[src/rtl/sseg_scan_ctrl.sv]
// Scan scheduler for a 4-digit seven-segment display sharing one BCD decoder.
// Alternates a blanked guard dwell and a per-digit show dwell; new values commit at frame start.
module sseg_scan_ctrl #(
   parameter int unsigned CLK_DIV = 50000,
   parameter int unsigned GUARD   = 64,
   parameter int unsigned CW      = 16
) (
   input  logic        G_CLOCK_50,
   input  logic        rst,
   input  logic [15:0] num_in,
   input  logic        load,
   input  logic        lz_en,
   output logic        load_ack,
   output logic [3:0]  bcd_out,
   output logic [3:0]  an_out,
   output logic        blank_out,
   output logic [1:0]  digit_idx,
   output logic        frame_done
);

   typedef enum logic {StBlank, StShow} state_e;

   state_e        r_state, w_state_d;
   logic [CW-1:0] r_cnt, w_cnt_d;
   logic [1:0]    r_idx, w_idx_d;
   logic          r_first, w_first_d;
   logic [15:0]   r_shadow, w_shadow_d;
   logic [15:0]   r_pending, w_pending_d;
   logic          r_pend_v, w_pend_v_d;
   logic [3:0]    r_bcd, w_bcd_d;
   logic [3:0]    r_an, w_an_d;
   logic          r_blank, w_blank_d;
   logic          r_ack, w_ack_d;
   logic          r_fd, w_fd_d;

   logic          w_blank_end;
   logic          w_show_end;
   logic [1:0]    w_nidx;
   logic          w_commit;
   logic [15:0]   w_new_shadow;
   logic [15:0]   w_upper;
   logic          w_supp;

   assign w_blank_end  = (r_state == StBlank) && (r_cnt == CW'(GUARD - 1));
   assign w_show_end   = (r_state == StShow) && (r_cnt == CW'(CLK_DIV - 1));
   // First guard after reset leads into digit 0 rather than advancing past it.
   assign w_nidx       = r_first ? 2'd0 : r_idx + 2'd1;
   assign w_commit     = w_blank_end && (w_nidx == 2'd0) && (r_pend_v || load);
   // A load coinciding with the commit edge bypasses the pending register.
   assign w_new_shadow = w_commit ? (load ? num_in : r_pending) : r_shadow;
   assign w_upper      = w_new_shadow >> {w_nidx, 2'b00};
   assign w_supp       = lz_en && (w_nidx != 2'd0) && (w_upper == 16'h0000);

   always_ff @(posedge G_CLOCK_50 or posedge rst) begin
      if (rst) begin
         r_state   <= StBlank;
         r_cnt     <= '0;
         r_idx     <= 2'd0;
         r_first   <= 1'b1;
         r_shadow  <= 16'h0000;
         r_pending <= 16'h0000;
         r_pend_v  <= 1'b0;
         r_bcd     <= 4'h0;
         r_an      <= 4'b1111;
         r_blank   <= 1'b1;
         r_ack     <= 1'b0;
         r_fd      <= 1'b0;
      end else begin
         r_state   <= w_state_d;
         r_cnt     <= w_cnt_d;
         r_idx     <= w_idx_d;
         r_first   <= w_first_d;
         r_shadow  <= w_shadow_d;
         r_pending <= w_pending_d;
         r_pend_v  <= w_pend_v_d;
         r_bcd     <= w_bcd_d;
         r_an      <= w_an_d;
         r_blank   <= w_blank_d;
         r_ack     <= w_ack_d;
         r_fd      <= w_fd_d;
      end
   end

   always_comb begin
      w_state_d   = r_state;
      w_cnt_d     = r_cnt + CW'(1);
      w_idx_d     = r_idx;
      w_first_d   = r_first;
      w_shadow_d  = r_shadow;
      w_pending_d = r_pending;
      w_pend_v_d  = r_pend_v;
      w_bcd_d     = r_bcd;
      w_an_d      = r_an;
      w_blank_d   = r_blank;
      w_ack_d     = 1'b0;
      w_fd_d      = 1'b0;

      if (w_commit) begin
         w_shadow_d = w_new_shadow;
         w_pend_v_d = 1'b0;
         w_ack_d    = 1'b1;
      end else if (load) begin
         w_pending_d = num_in;
         w_pend_v_d  = 1'b1;
      end

      unique case (r_state)
         StBlank: begin
            if (w_blank_end) begin
               w_state_d = StShow;
               w_cnt_d   = '0;
               w_idx_d   = w_nidx;
               w_first_d = 1'b0;
               w_bcd_d   = w_new_shadow[{w_nidx, 2'b00} +: 4];
               w_an_d    = w_supp ? 4'b1111 : ~(4'b0001 << w_nidx);
               w_blank_d = w_supp;
            end
         end
         StShow: begin
            if (w_show_end) begin
               w_state_d = StBlank;
               w_cnt_d   = '0;
               w_an_d    = 4'b1111;
               w_blank_d = 1'b1;
               w_fd_d    = (r_idx == 2'd3);
            end
         end
         default: begin
            w_state_d = StBlank;
            w_cnt_d   = '0;
         end
      endcase
   end

   assign load_ack   = r_ack;
   assign bcd_out    = r_bcd;
   assign an_out     = r_an;
   assign blank_out  = r_blank;
   assign digit_idx  = r_idx;
   assign frame_done = r_fd;

endmodule

[config.mk]
export PLATFORM = ihp-sg13g2
export DESIGN_NAME = sseg_scan_ctrl
export DESIGN_NICKNAME = d
export VERILOG_FILES = /design/src/rtl/sseg_scan_ctrl.sv
export SDC_FILE = /design/constraint.sdc
export NUM_CORES = 1
export LEC_CHECK = 0
export ABC_AREA = 0
export BUFFER_PORTS_ARGS = -buffer_cell sg13g2_buf_2
export CORE_ASPECT_RATIO = 0.75
export CORE_MARGIN = 25
export CORE_UTILIZATION = 60
export CTS_BUF_LIST = sg13g2_buf_8
export CTS_CLUSTER_DIAMETER = 80
export CTS_CLUSTER_SIZE = 6
export DETAILED_ROUTE_END_ITERATION = 12
export PLACE_DENSITY = 0.83
export SETUP_SLACK_MARGIN = 0.1
export SLEW_MARGIN = 30
export SYNTH_ARGS = -nofsm -noshare
export SYNTH_HDL_FRONTEND = slang
export SYNTH_SLANG_ARGS = --single-unit
[constraint.sdc]
create_clock -name G_CLOCK_50 -period 4.5 [get_ports G_CLOCK_50]
set_clock_uncertainty 0.15 [all_clocks]
set_input_delay 1.125 -clock G_CLOCK_50 [delete_from_list [all_inputs] [get_ports G_CLOCK_50]]
set_output_delay 1.125 -clock G_CLOCK_50 [all_outputs]
set_load 0.1 [all_outputs]
After elaboration in Yosys (flattened, before gate mapping)
Cells that the tools add are included.
- logic and storage cells: 58
- bits of input ports: 20
- output and inout bits: 13
- flip-flop bits (word level): 64
- eq/ne operators: 5
- add/subtract/negate cells: 2
- reductions and logical operators: 13
- mux-type cells: 21
- bitwise logic cells: 2
- shift operators: 3
- operators by type and width (cell ; number):
    16-bit two-way mux ; 4
    16-bit case mux with 2 select lines ; 1
    16-bit by 1-bit adder with 16-bit output, second input constant ; 1
    16-bit == test, second input constant ; 1
    16-bit by 6-bit == test with 1-bit output, second input constant ; 1
    16-bit logical NOT ; 1
    16-bit by 5-bit variable part select with 4-bit output ; 1
    16-bit by 4-bit >> shifter with 16-bit output ; 1
    4-bit two-way mux ; 3
    1-bit two-way mux ; 9
    4-bit case mux with 2 select lines ; 1
    1-bit logical AND ; 6
    4-bit NOT ; 1
    1-bit case mux with 2 select lines ; 2
    2-bit AND reduction ; 2
    2-bit nonzero test ; 2
    1-bit by 2-bit << shifter with 4-bit output, first input constant ; 1
    2-bit by 1-bit adder with 2-bit output, second input constant ; 1
    2-bit == test, second input constant ; 1
    2-bit logical NOT ; 1
    2-bit two-way mux ; 1
    2-bit by 1-bit inequality test with 1-bit output, second input constant ; 1
    2-bit inequality test, second input constant ; 1
    1-bit logical OR ; 1
    1-bit NOT ; 1

Longest topological paths before layout
- word-level depth: 12
- gate-level depth with buffers: 10
- depth with buffers taken out: 7

Worst setup path after synthesis
No wires, ideal clock.
- path kind: input-to-reg
- start point: in load
- end point: reg r_an[1] (netlist: an_out[1])
- arrival: 2.141 ns
- stages: 9
- data required time: 4.225 ns
- path buffers: 2
- setup slack: 2.083 ns
- library setup time: 0.125 ns
- cell sequence: buf_2 > nor2_1 > a21oi_1 > nand4_1 > buf_2 > nor4_2 > o21ai_1 > nor4_2 > o21ai_1
- word-level cells in the longest chain between the ends: 9
- elaborated cells on any way between the ends: 10
- those cells by class: shift: 1; mux: 5; reduce/logical: 4
- RTL lines (element ; RTL line ; text):
    start: declaration ; 11 ; input logic load,
    1-bit logical OR ; 48 ; assign w_commit = w_blank_end && (w_nidx == 2'd0) && (r_pend_v || load);
    1-bit logical AND ; 48 ;
    16-bit two-way mux (*) ; 50 ; assign w_new_shadow = w_commit ? (load ? num_in : r_pending) : r_shadow;
    16-bit by 4-bit >> shifter with 16-bit output (*) ; 51 ; assign w_upper = w_new_shadow >> {w_nidx, 2'b00};
    16-bit logical NOT (*) ; 52 ; assign w_supp = lz_en && (w_nidx != 2'd0) && (w_upper == 16'h0000);
    1-bit logical AND (*) ; 52 ;
    4-bit two-way mux (*) ; 115 ; w_an_d = w_supp ? 4'b1111 : ~(4'b0001 << w_nidx);
    4-bit two-way mux (*) ; 109 ; if (w_blank_end) begin
    4-bit case mux with 2 select lines (*) ; 107 ; unique case (r_state)
    end signal: assignment ; 77 ; r_an <= w_an_d;
    end: declaration ; 31 ; logic [3:0] r_an, w_an_d;
Mark *: on every way between the ends. The rest lies on a longest branch, timed or not. The select of a mux whose other input is x is not followed.
A chain may end at the register's enable or synchronous reset.

Worst setup path in the final report
- start point: in load
- end point: reg r_blank (netlist: blank_out)
- word-level cells in the longest chain between the ends: 8
- elaborated cells on any way between the ends: 9
- those cells by class: shift: 1; mux: 4; reduce/logical: 4
- RTL lines (element ; RTL line ; text):
    1-bit logical OR ; 48 ;
    1-bit logical AND ; 48 ;
    16-bit two-way mux (*) ; 50 ;
    16-bit by 4-bit >> shifter with 16-bit output (*) ; 51 ;
    16-bit logical NOT (*) ; 52 ;
    1-bit logical AND (*) ; 52 ;
    1-bit two-way mux (*) ; 109 ;
    1-bit case mux with 2 select lines (*) ; 107 ;
    end signal: assignment ; 78 ; r_blank <= w_blank_d;
    end: declaration ; 32 ; logic r_blank, w_blank_d;
Marked as above.

==> flow_summary_export.csv <==
group,metric,value,unit
outcome,status,"finished, violations left",
outcome,violations,"fanout limit",
timing,period_minus_slack,2.64,ns
floorplan,core,0.00950,mm²
min_path,min_path_type,"register to register",
grt,grt_start_max_net_pins,17,
setup_path,path_max_fanout,8,
floorplan,dieArea,0.0224,mm²
power_and_ir_drop,p_leak,216,nW
setup_path,worstReg2RegStart,"r_cnt[10]$_DFF_PP0_",
timing,clock.fmax,378,MHz
clock_tree,clk_pin_slew,0.03,ns
clock_tree,cts_tree,"built",
place,gp_congestion,0.481,
clock_tree,hold_buffers,0,
timing,drv_fanout,1,
detailed_routing,wl_per_cell,26.5,µm
detailed_routing,dr.pass1.iters,4,
power_and_ir_drop,p_per_area,187,mW/mm²
synthesis,yosysSeqAreaShare,0.529,
clock_tree,cts_setup_buffers,0,
synthesis,synth.net_count,353,
grt,grtUsageTotal,0.0665,
floorplan,die_y,136,µm
clock_tree,cts_sinks,64,
detailed_routing,ant_nets,0,
clock_tree,clock_path_buffers,2,
final_layout,num_antenna_cells,0,
grt,gr-total-overflow,0,
timing,fin_setup_tns,0,ns
clock_tree,htreeDepth,4,
detailed_routing,wl_metal2,4760,µm
detailed_routing,wirelength,10400,µm
detailed_routing,drc,0,
floorplan,die_x,165,µm
final_layout,area.growth.synth_to_final,12.2,%
setup_path,rrSetupSlack,2.37,ns
synthesis,synthCells,333,
floorplan,nWellTaps,0,
clock_tree,cts_buffers,17,
detailed_routing,num_vias,2535,
detailed_routing,vias_per_cell,6.47,
timing,rsz0062_at_grt,"false",
timing,finalMaxSlewViolations,0,
synthesis,synth_cell_types,34,
grt,grt_pass1_vias,2712,
timing,tightestPinTransition,0.369,ns
timing,slew_headroom,0.853,
synthesis,synth_top_cell_by_area,"dfrbpq_1",
synthesis,synth-warning-count,1,
synthesis,synth_ff_type,"dfrbpq_1",
clock_tree,cts_root_buf,"buf_8",
clock_tree,post_cts_resized,0,
detailed_routing,wl_metal3,5480,µm
final_layout,utilization,0.700,
final_layout,fill_cells,453,
synthesis,avgSynthCellArea,17.8,µm²
synthesis,synth_area,0.00593,mm²
timing,setup_viol,0,
floorplan,initial_utilization,0.624,
clock_tree,clk_latency,0.23,ns
final_layout,drive_above_1_share,0.148,
power_and_ir_drop,ir_drop,1910,µV
synthesis,ys_ff_latch,64,
flow_run,drv_cap,0,
floorplan,ioPinCount,33,
grt,antenna_found_initial,0,
setup_path,worstRegToRegCells,9,
setup_path,crit_required,4.43,ns
setup_path,cp.arrival,2.58,ns
setup_path,r2r-end,"blank_out$_DFFE_PP1P_",
timing,final_hold_viol_count,0,
grt,grt_pass1_wl,16400,µm
setup_path,critPathLaunchType,"primary input",
setup_path,crit_start,"load",
place,portBuffers,32,
detailed_routing,drtIter0Drc,120,
place,dp_hpwl,8260,µm
final_layout,final_nets,414,
setup_path,critPathCaptureType,"register",
synthesis,netlist.area_leader.share,0.529,
timing,timing.final.crit_share,0.588,
synthesis,synth.area.top_cells,"dfrbpq_1 53%, mux2_1 8.0%, o21ai_1 5.4%, a21oi_1 3.5%, nand2_1 3.4%",
detailed_routing,wl_metal4,162,µm
floorplan,fp-row-count,22,
setup_path,criticalPathCategory,"primary input to register",
setup_path,critPathCapture,"blank_out$_DFFE_PP1P_",
## synthesized netlist by cell type (8+ instances only)
cell,count
dfrbpq_1,64
o21ai_1,35
nand2_1,28
mux2_1,26
nor2_1,24
a21oi_1,23
inv_1,17
and2_1,14
nand3_1,10
buf_1,9
nand2b_1,8
nor3_1,8
## worst min-delay path by stage
stage | slack [ns] | cells past startpoint | start | to
after floorplan | 0.11 | 1 | r_cnt[3]$_DFF_PP0_ | r_cnt[3]$_DFF_PP0_
after global placement | 0.12 | 1 | r_cnt[3]$_DFF_PP0_ | r_cnt[3]$_DFF_PP0_
after detailed placement | 0.13 | 2 | an_out[2]$_DFFE_PP1P_ | an_out[2]$_DFFE_PP1P_
after CTS | 0.14 | 2 | an_out[2]$_DFFE_PP1P_ | an_out[2]$_DFFE_PP1P_
after global routing | 0.15 | 2 | r_shadow[6]$_DFFE_PP0P_ | r_shadow[6]$_DFFE_PP0P_
final | 0.13 | 2 | an_out[2]$_DFFE_PP1P_ | an_out[2]$_DFFE_PP1P_
## layer usage
layer / vias to the layer above / GRT usage / part of all wire
Metal2: 1165 / 0.145 / 0.46
Metal5: - / 0 / 0
Metal3: 42 / 0.123 / 0.53
Metal1: 1328 / - / -
Metal4: 0 / 0 / 0.016
## power breakdown
group,switching [mW],internal (mW)
registers,0.00666,0.766
logic,0.0255,0.0224
clock network,0.146,0.274
total,0.178,1.06
## worst max-delay path: stages
cell,delay (ns)
buf_2,0.07
nor2_1,0.06
a21oi_1,0.16
nand4_1,0.33
buf_1,0.22
buf_1,0.17
and4_1,0.11
o21ai_1,0.15
nor4_2,0.09
o21ai_1,0.10
## cell families after synthesis
family / after synthesis / synth area share
and+or+nand+nor: 128 / 0.202
AOI/OAI and AO/OA: 67 / 0.107
DFF: 64 / 0.529
buffers and inverters: 33 / 0.0422
muxes: 27 / 0.0860
xor gates and xnor gates: 14 / 0.0343
## placed cells by master (no fill, tap or decap), types with 10 or more instances in the layout
master    synthesis  final
buf_2             5     32
nand3_1          10     10
nand2_1          28     28
and2_1           14     14
mux2_1           26     26
buf_1             9     26
o21ai_1          35     35
inv_1            17     17
dfrbpq_1         64     64
buf_8             2     17
nor2_1           24     24
a21oi_1          23     23
## area by class of cell
type	count	area (µm²)	share of cell area
Multi-Input combinational cell	236	2540	0.382
Timing Repair Buffer	58	479	0.0720
Clock buffer	17	401	0.0603
Inverter	17	92.5	0.0139
Sequential cell	64	3140	0.471
## flip-flops by register name (all words and copies together), names as in the netlist
signal / count
r_first: 1
frame_done: 1
r_state: 1
r_shadow: 16
r_pending: 16
r_pend_v: 1
r_cnt: 16
bcd_out: 4
load_ack: 1
blank_out: 1
digit_idx: 2
an_out: 4
## stage by stage
step	hold slack (ns)	power (mW)	area, µm²	setup WS, ns	instances
6_report	0.133	1.24	6650	1.86	392
5_1_grt	0.150	1.28	6650	1.72	392
4_1_cts	0.136	1.25	6650	1.89	392
3_5_place_dp	0.129	0.826	6250	1.65	375
3_3_place_gp	0.121	0.825	6250	1.73	375
2_1_floorplan	0.109	0.808	5930	1.90	333
Power figures use the tool's default switching activity.
